==> src/rtl/dht11_sched_pkg.sv <==
// Shared encodings, counter width and default timing for the DHT11 capture scheduler.
package dht11_sched_pkg;

    localparam int CNT_W = 16;

    localparam int DEF_MIN_GAP_MS     = 2000;
    localparam int DEF_AUTO_PERIOD_MS = 8000;
    localparam int DEF_TIMEOUT_MS     = 50;
    localparam int DEF_RST_MS         = 5;
    localparam int DEF_MAX_RETRY      = 2;

    typedef enum logic [1:0] {
        ST_IDLE    = 2'd0,
        ST_START   = 2'd1,
        ST_WAIT    = 2'd2,
        ST_RECOVER = 2'd3
    } state_t;

    function automatic logic [7:0] sat_inc8(input logic [7:0] v);
        return (v == 8'hFF) ? v : v + 8'd1;
    endfunction

endpackage

==> src/rtl/ms_timer.sv <==
// Millisecond counter: clear beats count, counts tick_i while en_i, then holds at
// limit_i (WRAP=0) or returns to 0 on the next tick (WRAP=1); term_o = count at limit.
module ms_timer
    import dht11_sched_pkg::*;
#(
    parameter bit WRAP = 1'b0
) (
    input  logic             clk,
    input  logic             rst_n,
    input  logic             tick_i,
    input  logic             clr_i,
    input  logic             en_i,
    input  logic [CNT_W-1:0] limit_i,
    output logic             term_o
);

    logic [CNT_W-1:0] cnt_q, cnt_d;

    always_comb begin
        cnt_d = cnt_q;
        if (clr_i) begin
            cnt_d = '0;
        end else if (en_i && tick_i) begin
            if (cnt_q == limit_i) begin
                cnt_d = WRAP ? '0 : cnt_q;
            end else begin
                cnt_d = cnt_q + 1'b1;
            end
        end
    end

    always_ff @(posedge clk) begin
        if (!rst_n) begin
            cnt_q <= '0;
        end else begin
            cnt_q <= cnt_d;
        end
    end

    assign term_o = (cnt_q == limit_i);

endmodule

==> src/rtl/dht11_capture_scheduler.sv <==
// Merges manual/auto capture requests, enforces the inter-read gap, supervises each DHT11
// read with timeout + driver reset + retry. Optional counters: DHT11_SCHED_STATS_EN.
module dht11_capture_scheduler
    import dht11_sched_pkg::*;
#(
    parameter int MIN_GAP_MS     = DEF_MIN_GAP_MS,
    parameter int AUTO_PERIOD_MS = DEF_AUTO_PERIOD_MS,
    parameter int TIMEOUT_MS     = DEF_TIMEOUT_MS,
    parameter int RST_MS         = DEF_RST_MS,
    parameter int MAX_RETRY      = DEF_MAX_RETRY
) (
    input  logic       clk,
    input  logic       rst_n,
    input  logic       tick_ms,
    input  logic       auto_en,
    input  logic       man_req,
    output logic       drv_start,
    output logic       drv_rst_n,
    input  logic       drv_done,
    input  logic       drv_err,
    input  logic [7:0] drv_humid,
    input  logic [7:0] drv_temp,
    output logic [7:0] humid_q,
    output logic [7:0] temp_q,
    output logic       data_valid,
    output logic       busy,
    output logic       err_sticky,
    output logic [7:0] ok_cnt,
    output logic [7:0] err_cnt
);

    localparam logic [CNT_W-1:0] GAP_LIM  = CNT_W'(MIN_GAP_MS);
    localparam logic [CNT_W-1:0] AUTO_LIM = CNT_W'(AUTO_PERIOD_MS - 1);
    localparam logic [CNT_W-1:0] TO_LIM   = CNT_W'(TIMEOUT_MS);
    localparam logic [CNT_W-1:0] RST_LIM  = CNT_W'(RST_MS);
    localparam logic [7:0]       RETRY_LIM = 8'(MAX_RETRY);

    state_t     state_q, state_d;
    logic       man_prev_q, man_pend_q, man_pend_d;
    logic       auto_pend_q, auto_pend_d;
    logic       retry_pend_q, retry_pend_d;
    logic [7:0] retry_cnt_q, retry_cnt_d;
    logic [7:0] humid_d, temp_d;
    logic       data_valid_d, err_sticky_d;
    logic       drv_rst_n_q, drv_rst_n_d;

    logic gap_ok, auto_term, to_term, rst_term;
    logic auto_wrap, rd_ok, rd_fail, rec_exit, can_retry;

    ms_timer #(.WRAP(1'b0)) u_gap (
        .clk(clk), .rst_n(rst_n), .tick_i(tick_ms),
        .clr_i(state_q == ST_START), .en_i(1'b1),
        .limit_i(GAP_LIM), .term_o(gap_ok)
    );

    ms_timer #(.WRAP(1'b1)) u_auto (
        .clk(clk), .rst_n(rst_n), .tick_i(tick_ms),
        .clr_i(!auto_en), .en_i(auto_en),
        .limit_i(AUTO_LIM), .term_o(auto_term)
    );

    ms_timer #(.WRAP(1'b0)) u_timeout (
        .clk(clk), .rst_n(rst_n), .tick_i(tick_ms),
        .clr_i(state_q == ST_START), .en_i(state_q == ST_WAIT),
        .limit_i(TO_LIM), .term_o(to_term)
    );

    ms_timer #(.WRAP(1'b0)) u_recover (
        .clk(clk), .rst_n(rst_n), .tick_i(tick_ms),
        .clr_i(state_q != ST_RECOVER), .en_i(state_q == ST_RECOVER),
        .limit_i(RST_LIM), .term_o(rst_term)
    );

    assign auto_wrap = auto_en && tick_ms && auto_term;

    always_ff @(posedge clk) begin
        if (!rst_n) begin
            state_q <= ST_IDLE;
        end else begin
            state_q <= state_d;
        end
    end

    // A good drv_done wins over a timeout landing on the same cycle.
    always_comb begin
        state_d = state_q;
        case (state_q)
            ST_IDLE: begin
                if ((man_pend_q || auto_pend_q || retry_pend_q) && gap_ok) begin
                    state_d = ST_START;
                end
            end
            ST_START: state_d = ST_WAIT;
            ST_WAIT: begin
                if (drv_done && !drv_err) begin
                    state_d = ST_IDLE;
                end else if (drv_done || to_term) begin
                    state_d = ST_RECOVER;
                end
            end
            ST_RECOVER: begin
                if (rst_term) begin
                    state_d = ST_IDLE;
                end
            end
            default: state_d = ST_IDLE;
        endcase
    end

    always_comb begin
        drv_start = (state_q == ST_START);
        busy      = (state_q != ST_IDLE);
    end

    assign drv_rst_n = drv_rst_n_q;

    assign rd_ok     = (state_q == ST_WAIT) && drv_done && !drv_err;
    assign rd_fail   = (state_q == ST_WAIT) && (state_d == ST_RECOVER);
    assign rec_exit  = (state_q == ST_RECOVER) && rst_term;
    assign can_retry = (retry_cnt_q < RETRY_LIM);

    // Newly arriving requests take priority over the clear in START so none are lost.
    always_comb begin
        man_pend_d   = man_pend_q;
        auto_pend_d  = auto_pend_q;
        retry_pend_d = retry_pend_q;
        retry_cnt_d  = retry_cnt_q;
        humid_d      = humid_q;
        temp_d       = temp_q;
        data_valid_d = data_valid;
        err_sticky_d = err_sticky;

        if (state_q == ST_START) begin
            man_pend_d   = 1'b0;
            auto_pend_d  = 1'b0;
            retry_pend_d = 1'b0;
        end
        if (man_req && !man_prev_q) man_pend_d = 1'b1;
        if (auto_wrap)              auto_pend_d = 1'b1;
        if (!auto_en)               auto_pend_d = 1'b0;

        if (rd_ok) begin
            humid_d      = drv_humid;
            temp_d       = drv_temp;
            data_valid_d = 1'b1;
            err_sticky_d = 1'b0;
            retry_cnt_d  = '0;
        end
        if (rec_exit) begin
            if (can_retry) begin
                retry_cnt_d  = retry_cnt_q + 8'd1;
                retry_pend_d = 1'b1;
            end else begin
                retry_cnt_d  = '0;
                err_sticky_d = 1'b1;
            end
        end

        drv_rst_n_d = (state_d != ST_RECOVER);
    end

    always_ff @(posedge clk) begin
        if (!rst_n) begin
            man_prev_q   <= 1'b0;
            man_pend_q   <= 1'b0;
            auto_pend_q  <= 1'b0;
            retry_pend_q <= 1'b0;
            retry_cnt_q  <= '0;
            humid_q      <= '0;
            temp_q       <= '0;
            data_valid   <= 1'b0;
            err_sticky   <= 1'b0;
            drv_rst_n_q  <= 1'b0;
        end else begin
            man_prev_q   <= man_req;
            man_pend_q   <= man_pend_d;
            auto_pend_q  <= auto_pend_d;
            retry_pend_q <= retry_pend_d;
            retry_cnt_q  <= retry_cnt_d;
            humid_q      <= humid_d;
            temp_q       <= temp_d;
            data_valid   <= data_valid_d;
            err_sticky   <= err_sticky_d;
            drv_rst_n_q  <= drv_rst_n_d;
        end
    end

`ifdef DHT11_SCHED_STATS_EN
    logic [7:0] ok_cnt_q, err_cnt_q;

    always_ff @(posedge clk) begin
        if (!rst_n) begin
            ok_cnt_q  <= '0;
            err_cnt_q <= '0;
        end else begin
            if (rd_ok)   ok_cnt_q  <= sat_inc8(ok_cnt_q);
            if (rd_fail) err_cnt_q <= sat_inc8(err_cnt_q);
        end
    end

    assign ok_cnt  = ok_cnt_q;
    assign err_cnt = err_cnt_q;
`else
    assign ok_cnt  = '0;
    assign err_cnt = '0;
`endif

endmodule

==> config.mk <==
export PLATFORM = ihp-sg13g2
export DESIGN_NAME = dht11_capture_scheduler
export DESIGN_NICKNAME = d
export VERILOG_FILES = /design/src/rtl/dht11_sched_pkg.sv /design/src/rtl/ms_timer.sv /design/src/rtl/dht11_capture_scheduler.sv
export SDC_FILE = /design/constraint.sdc
export NUM_CORES = 1
export LEC_CHECK = 0
export ABC_AREA = 1
export BUFFER_PORTS_ARGS = -buffer_cell sg13g2_buf_4
export CAP_MARGIN = 10
export CORE_ASPECT_RATIO = 0.7
export CORE_UTILIZATION = 52
export DETAILED_ROUTE_END_ITERATION = 7
export PLACE_DENSITY = 0.87
export SLEW_MARGIN = 15
export SYNTH_ARGS = -nofsm -noshare
export SYNTH_HDL_FRONTEND = slang
export SYNTH_SLANG_ARGS = --single-unit
==> constraint.sdc <==
create_clock -name clk -period 1.2 [get_ports clk]
set_input_delay 0.24 -clock clk [delete_from_list [all_inputs] [get_ports clk]]
set_output_delay 0.24 -clock clk [all_outputs]
set_load 0.01 [all_outputs]
## After elaboration in Yosys (flattened, before gate mapping)

Cells that the tools add are included.

| operators by class | value |
|---|---|
| add/subtract/negate cells | 5 |
| $lt $le $gt $ge | 1 |
| equality and inequality tests | 9 |
| multiplexer cells | 18 |
| bitwise operators | 4 |
| reductions and logical operators | 26 |

Operator list:

| kind | count |
|---|---|
| 16-bit by 1-bit adder with 16-bit output (second input constant) | 4 |
| 8-bit two-way mux | 3 |
| 16-bit by 11-bit equality test with 1-bit output (second input constant) | 1 |
| 16-bit by 13-bit equality test with 1-bit output (second input constant) | 1 |
| 16-bit by 3-bit equality test with 1-bit output (second input constant) | 1 |
| 16-bit by 6-bit equality test with 1-bit output (second input constant) | 1 |
| 16-bit two-way mux | 1 |
| 1-bit logical AND | 10 |
| 1-bit two-way mux | 9 |
| 8-bit by 1-bit adder with 8-bit output (second input constant) | 1 |
| 8-bit by 2-bit < comparator with 1-bit output (second input constant) | 1 |
| 2-bit two-way mux | 4 |
| 2-bit one-hot mux with 4 select lines | 1 |
| 2-bit AND reduction | 4 |
| 2-bit nonzero test | 4 |
| 2-bit equality test (second input constant) | 2 |
| 2-bit != test (second input constant) | 2 |
| 1-bit inverter | 4 |
| 2-bit OR reduction | 2 |
| 1-bit logical OR | 3 |
| 2-bit by 1-bit equality test with 1-bit output (second input constant) | 1 |
| 1-bit zero test | 2 |
| 2-bit zero test | 1 |

| storage, ports and cells | value |
|---|---|
| bits in registers | 97 |
| output and inout bits | 37 |
| word-level logic and storage cells | 78 |

## Longest topological paths before layout

Gate-level depths: netlist of the first run.

| logic depth | value |
|---|---|
| depth in word-level cells | 6 |
| depth in mapped cells | 13 |
| gate-level depth less buffers | 13 |

## By module

A second synthesis of the first run with hierarchy kept.

| second synthesis, totals | value |
|---|---|
| cells, all modules | 674 |
| area, all modules | 9641.5 um^2 |

By module, submodules not included:

| module | instances | cells an instance | area an instance (um^2) | sequential area each (um^2) |
|---|---|---|---|---|
| ms_timer at u_gap ... | 3 | 130 | 1807.1 | 783.8 |
| dht11_capture_scheduler | 1 | 148 | 2369.5 | 1322.7 |
| ms_timer at u_auto | 1 | 136 | 1850.6 | 783.8 |

## Worst setup path before layout of the first run

No wires, ideal clock.

| timing path | value |
|---|---|
| kind | input -> register |
| start | input port tick_ms |
| end | register u_auto.cnt_q[15] |
| library setup time | 0.122 ns |
| arrival | 1.132 ns |
| required time | 1.078 ns |
| setup slack | -0.054 ns |
| cell stages on the path | 11 |
| buffers on the path | 0 |
| path through | nand2_2 > nor3_2 > nand2_2 > inv_2 > nand2_1 > nor4_2 > nand3_1 > nor2b_2 > nand2_2 > xnor2_1 > nor2_1 |

| between the ends | value |
|---|---|
| word-level cells in the longest chain between the ends | 1 |

Ends and longest elaborated chain:

| item | RTL line | source |
|---|---|---|
| from (decl) | dht11_capture_scheduler.sv:14 | `input logic tick_ms,` |
| 1-bit logical AND | ms_timer.sv:23 | `end else if (en_i && tick_i) begin` |
| to (signal assigned) | ms_timer.sv:36 | `cnt_q <= cnt_d;` |
| to (decl) | ms_timer.sv:17 | `logic [CNT_W-1:0] cnt_q, cnt_d;` |

No other way between the ends.
A chain may end at the register's enable or synchronous reset.

## Worst setup path in the final report of the first run

| timing path | value |
|---|---|
| start | register u_gap.cnt_q[1] |
| end | register u_gap.cnt_q[15] |

| between the ends | value |
|---|---|
| word-level cells in the longest chain between the ends | 3 |
| elaborated cells on any way between the ends | 4 |

Ends and longest elaborated chain:

| item | RTL line |
|---|---|
| from (decl) | ms_timer.sv:17 |
| from (signal assigned) | ms_timer.sv:36 |
| branches (longest 3 deep; another with 16-bit by 1-bit adder with 16-bit output) | n/a |

Several ways; the timed one is not identified.

==> reports/metrics.cfg, run 1 <==
[setup_path]
crit_type=flip-flop to flip-flop
worstReg2RegStart=u_gap.cnt_q[1]
critPathMaxFanout=5
rrSetupSlack_ns=-0.13
cp-start-kind=flip-flop
rr_worst_depth=9
worstPathRequired_ns=1.37
end_kind=flip-flop
r2r-end=u_gap.cnt_q[15]
arrival_ns=1.51

[hold_path]
hold_end=drv_rst_n
hp-start=rst_n
holdPathStages=2
hold_path_class=primary input to flip-flop

[logic_synthesis]
synth_area_per_cell_sq_um=14.90
synth_seq_cells=91
syn_area_sq_mm=0.008123
yosysSeqAreaShare_pct=54.88
synth_warnings=1
synth.top_cell.area_share_pct=54.88
synth_top_cell_by_area=dfrbpq_1
synthCells=545
synth_cell_types=29
synth_top_flop_cell=dfrbpq_1
synth.area.top_cells=dfrbpq_1, nor2_1, nor3_1, nand2_1, inv_1

[finish]
area_delta_synth_final_pct=47.64
nFillCells=537
antenna_cells=0
fin_cells=842
final_nets=862
finish.instance_area_sq_mm=0.01199
drive_above_1_share_pct=31.12

[timing]
maxSlewHeadroom_pct=89.16
finalCritPeriodShare_pct=111.1
fin_setup_tns_ns=-2.028
hold_violations=0
setup_viol=40
whs_ns=0.1401
fin_worst_skew_ns=0.005560
fanout_violations=1
fmax_mhz=750.0
worst_pin_slew_ns=0.2719
worst_slack_ns=-0.1333
rsz0062_at_grt=true
slew_violations=0
min_period_ns=1.333

[outcome]
violations=max-fanout violations, negative setup slack
status=finished, violations left

[clock_tree]
cts_tree=done
numCtsBuffers=17
clk_path_buf_depth=2
cts_sinks=91
hold_buffers=0
htreeDepth=4
root_buffer=buf_8
clk_latency_ns=0.30
path_clk_slew_ns=0.03

[floorplan]
fp-row-count=27
die_w_microns=184.4
io_pins=60
core_area_sq_mm=0.01519
die-area_sq_mm=0.02573
die_y_microns=139.6
initial_utilization_pct=53.49
nWellTaps=0

[placement]
placed_area_sq_mm=0.01020
dp.cells=786
gp_congestion=0.4430
place_hpwl_mm=11.56
port_buffers=43

[drt]
wirelength_mm=18.41
dr.pass1.iters=4
drt-wirelength-per-cell_microns=21.86
via_per_inst=5.407
vias=4553
drc=0
ant_nets=0
first_iter_violations=330

[global_route]
antenna_found_initial=0
grt_pass1_wl_mm=25.42
grt_overflow=0
first_global_vias=4220
grt_use_total_pct=8.533
grt_max_degree=17

[power]
p_leak_uw=0.3015
ir_drop_uv=7618
p_per_area_mw_per_mm2=603.5
finalPower_uw=7238

[run]
maxCapViolCount=0

critical path, stage by stage, from the launching register on:
cell and delay [ns]:
dfrbpq_2 0.20, nand2_2 0.06, nor3_2 0.09, nand4_1 0.13, nor2_2 0.09, nand4_1 0.15
nor3_2 0.16, nand3_1 0.18, nand2b_2 0.06, nor2b_2 0.10
cells in the mapped netlist (4+ instances only):
master	instances
a21oi_1	35
nor4_1	6
nor2_1	81
nand3_1	10
nand2_1	68
and2_1	5
xor2_1	4
nand2_2	7
nor3_1	62
nor2b_1	10
nor3_2	5
nand4_1	8
inv_1	82
dfrbpq_1	91
buf_1	28
o21ai_1	24
worst max path at each step:
stage                                endpoint          startpoint  depth (start not counted)  slack (ns)
after floorplan              u_auto.cnt_q[15]             tick_ms                         11       -0.05
after global placement       u_auto.cnt_q[13]             tick_ms                         12       -0.08
after detailed placement  u_recover.cnt_q[15]  u_recover.cnt_q[1]                         10       -0.19
after CTS                     u_gap.cnt_q[15]      u_gap.cnt_q[1]                          9        -0.1
after global routing          u_gap.cnt_q[15]      u_gap.cnt_q[3]                          9       -0.28
final                         u_gap.cnt_q[15]      u_gap.cnt_q[1]                          9       -0.13
state kept, by name (all words and copies together) (netlist names), 2 cells and up:
name	flops
u_auto.cnt_q	16
retry_cnt_q	2
temp_q	8
humid_q	8
u_gap.cnt_q	16
state_q	2
u_recover.cnt_q	16
u_timeout.cnt_q	16
placed cells by master (no fill, tap or decap), drive strengths merged:
cell type	count
a22oi	1
nor4	8
inv	89
dfrbpq	91
nand3b	1
xnor2	3
o21ai	24
buf	215
or3	1
nand3	10
nor2	83
nand2	75
tiehi	91
nor2b	12
nand2b	1
tielo	16
and3	1
a221oi	1
nand4	8
xor2	4
and2	5
a21oi	35
nor3	67
final cells by class:
cell class,count,area (sq um),area share [%]
flip-flops and latches,91,4483,37.38
multi-input cells,340,3536,29.49
repair buffers,198,1911,15.93
tie cells,107,776.6,6.475
clock buffers,17,749.3,6.248
inverters,84,509.8,4.251
clock inverters,5,27.22,0.2269
routing by layer:
layer | GRT usage (%) | routed length (microns)
Metal2 | 23.23 | 10590
Metal4 | 0.7002 | 1297
Metal3 | 11.61 | 6520
Metal5 | 0 | 3
through the flow:
stage / worst slack, ns / utilization, %
after floorplan: -0.05387 / -
after global placement: -0.08103 / 67.14
after detailed placement: -0.1881 / 67.14
after CTS: -0.09632 / 74.00
after global routing: -0.2794 / 78.97
final: -0.1333 / 78.97
where the power goes:
group / internal, uW / switching (uW) / total [uW]
combinational: 58.1 / 117 / 175
sequential: 4120 / 6.35 / 4130
clock: 2010 / 926 / 2930
total: 6190 / 1050 / 7240
logic make-up (layout without fill, tap and decap cells):
kind of cell,after synthesis,count (layout),synth area share [%]
compound gates,61,61,6.902
simple gates,272,272,28.61
flops,91,91,54.88
xor+xnor,7,7,1.251
other cells,2,107,0.1787
buf+inv,112,304,8.175
what timing repair did:
| item | in CTS | in global routing |
|---|---|---|
| pin swaps | 14 | 40 |
| setup buffers | 13 | 26 |
| resized for setup | 43 | 141 |
| endpoints found under the setup margin | 34 | 60 |
Power figures use the tool's default switching activity.
==> run 2, diff against run 1 <==
- ABC_CLOCK_PERIOD_IN_PS: unset -> 1200
- CORE_MARGIN: unset -> 17
- CORE_UTILIZATION: 52 -> 53
- SYNTH_HIERARCHICAL: unset -> 1
==> run 2 against run 1 <==
Against the previous run:
- the run still ends with max-fanout violations, negative setup slack unresolved
- combinational power up 84%
- final area rose by 16%
- flip-flop and latch count unchanged
- global-route usage up 0.83 points
- die area grew 11%
- worst hold slack worse by 0.024 ns
- clock power increased by 1%
- sequential share of layout area fell by 4.9 points
- non-clock buffer count is 19 lower
- wire length grew 25%
- clock-buffer cell count did not move
- critical path depth is 4 higher
- largest power group unchanged
- highest routed layer unchanged
==> reports/metrics.cfg, run 2 <==
[finish]
drive_above_1_share_pct=32.23  ; +1.1 points
seq_area_sq_mm=0.004525  ; +0.93%
final_nets=1044  ; +21%
layout_common_cells=tiehi, buf_1, nor2_1, inv_1, nor2_2
final_common_cell=tiehi
area_delta_synth_final_pct=44.43
fin_cells=1024  ; +22%
multi_input_area_sq_mm=0.005062  ; +43%
nFillCells=662  ; +23%
antenna_cells=0  ; unchanged

[floorplan]
io_pins=60  ; unchanged
initial_utilization_pct=54.70  ; +1.2 points
nWellTaps=0  ; unchanged
fp-row-count=29  ; +7.4%
die_y_microns=146.8  ; +5.2%
die-area_sq_mm=0.02867  ; +11%
core_area_sq_mm=0.01763  ; +16%
die_w_microns=195.2  ; +5.9%

[timing]
maxSlewHeadroom_pct=91.07  ; +1.9 points
hold_violations=0  ; unchanged
fmax_mhz=729.0  ; -2.8%
setup_viol=38  ; -5.0%
rsz0062_at_grt=true
fanout_violations=1  ; unchanged
fin_worst_skew_ns=0.008706  ; +0.003146 ns
min_period_ns=1.372  ; +0.03850 ns
worst_slack_ns=-0.1718  ; -0.03850 ns
finalCritPeriodShare_pct=114.3  ; +3.2 points
worst_pin_slew_ns=0.2240  ; -0.04792 ns
slew_violations=0  ; unchanged

[global_route]
antenna_found_initial=0  ; unchanged
grt_pass1_wl_mm=31.73  ; +25%
grt_max_degree=17  ; unchanged
grt_use_total_pct=9.364  ; +0.83 points
first_global_vias=5105  ; +21%
grt_overflow=0  ; unchanged

[placement]
gp_congestion=0.4628  ; +4.5%
place_ws_ns=-0.06794  ; +0.1202 ns
dp.cells=943  ; +20%
place_hpwl_mm=13.34  ; +15%
port_buffers=43  ; unchanged

[setup_path]
worstPathRequired_ns=1.38  ; about the same
arrival_ns=1.55  ; +0.04 ns
crit_type=flip-flop to flip-flop
cp-start-kind=flip-flop
critPathMaxFanout=3  ; -2
end_kind=flip-flop

[clock_tree]
path_clk_slew_ns=0.03  ; about the same
clk_latency_ns=0.30  ; about the same
hold_buffers=0  ; unchanged
cts_tree=done
cts_sinks=91  ; unchanged
htreeDepth=4  ; unchanged
root_buffer=buf_8
clk_path_buf_depth=2  ; unchanged
numCtsBuffers=17  ; unchanged

[logic_synthesis]
yosysSeqAreaShare_pct=46.24  ; -8.6 points
synth.top_cell.area_share_pct=46.24  ; -8.6 points
synth_most_common_cell=nor2_1
synthMuxAreaShare_pct=0  ; unchanged
synth_top_cell_by_area=dfrbpq_1
synth_top_flop_cell=dfrbpq_1
synth_warnings=7  ; +6
synth.area.top_cells=dfrbpq_1, nor2_1, xor2_1, nand2_1, nor3_1
synth_seq_cells=91  ; unchanged
synth_comb_area_leader=simple AND/OR/NAND/NOR gates
synth_xor_area_share_pct=9.334  ; +8.1 points
synth_common_cells=nor2_1, dfrbpq_1, inv_1
synthCells=674  ; +24%
synth_cell_types=30  ; +3.4%
synthSimpleGateAreaFrac_pct=33.72  ; +5.1 points
synth_area_per_cell_sq_um=14.31  ; -4.0%
synth_compound_area_share_pct=3.461  ; -3.4 points
syn_area_sq_mm=0.009642  ; +19%

[drt]
drc=0  ; unchanged
first_iter_violations=452  ; +37%
drt-wirelength-per-cell_microns=22.51  ; +2.9%
via_per_inst=5.232  ; -3.2%
ant_nets=0  ; unchanged
dr.pass1.iters=5  ; +1
wirelength_mm=23.05  ; +25%
vias=5358  ; +18%

[power]
p_per_area_mw_per_mm2=533.0  ; -12%
ir_drop_uv=21250  ; +180%
p_leak_uw=0.3372  ; +12%
finalPower_uw=7422  ; +2.5%

[outcome]
violations=max-fanout violations, negative setup slack
status=finished, violations left

[run]
maxCapViolCount=0  ; unchanged

[hold_path]
hold_path_class=primary input to flip-flop

[run 2: power by group]
part / internal, uW / total [uW] / switching [uW]
combinational: 116 / 322 / 206
clock: 2010 / 2970 / 965
sequential: 4120 / 4130 / 5.19
total: 6250 / 7420 / 1180
[run 2: worst paths after layout]
| path | start | endpoint | slack (ns) | cells past startpoint |
|---|---|---|---|---|
| worst min-delay path | man_req | man_prev_q | 0.12 | 3 |
| worst max register to register | u_gap/cnt_q[13] | u_gap/cnt_q[10] | -0.17 | 13 |
| worst min register to register | man_prev_q | man_pend_q | 0.26 | 1 |
| worst max-delay path | u_gap/cnt_q[13] | u_gap/cnt_q[10] | -0.17 | 13 |
[run 2: timing repair]
item,4_1_cts,5_1_grt
resized for setup,49,170
endpoints found under the setup margin,47,71
setup buffers,29,48
pin swaps,30,84
[run 2: layer usage]
metal	GRT usage, %	up-vias	wire length [microns]
Metal2	25.98	2405	13150
Metal1	-	2688	-
Metal4	0.07898	4	1865
Metal5	0	-	12
Metal3	13.10	261	8024
[run 2: cell type report]
class | count | area share [%]
Multi-Input combinational cell | 471 | 36.35
Sequential cell | 91 | 32.50
Timing Repair Buffer | 179 | 12.60
Tie cell | 176 | 9.173
Clock buffer | 17 | 5.381
Inverter | 85 | 3.805
Clock inverter | 5 | 0.1954
[run 2: kinds of logic after synthesis]
logic type / count (synthesis)
AO/OA/AOI/OAI: 35
XOR/XNOR: 62
buffers and inverters: 106
flip-flops: 91
other: 6
AND/OR/NAND/NOR: 374
[run 2: worst max-delay path: stages, from the launching register on]
cell      delay, ns
dfrbpq_1       0.21
xor2_1         0.12
nor2_1         0.10
nand2_1        0.10
nor2_2         0.08
nand2_2        0.08
buf_2          0.08
nand3_1        0.07
buf_1          0.08
buf_1          0.07
buf_1          0.08
inv_2          0.03
o21ai_1        0.08
nor2_1         0.06
[run 2: through the flow]
stage	instance area, sq um	hold WS, ns	util [%]	TNS (ns)
CTS	13030	0.1032	73.95	-0.5274
detailed placement	11900	0.2534	67.50	-1.128
global route	13930	0.1043	79.00	-7.585
floorplan	10880	0.2449	-	0
global placement	11900	0.2513	67.50	-0.03300
finish	13930	0.1160	79.00	-2.852
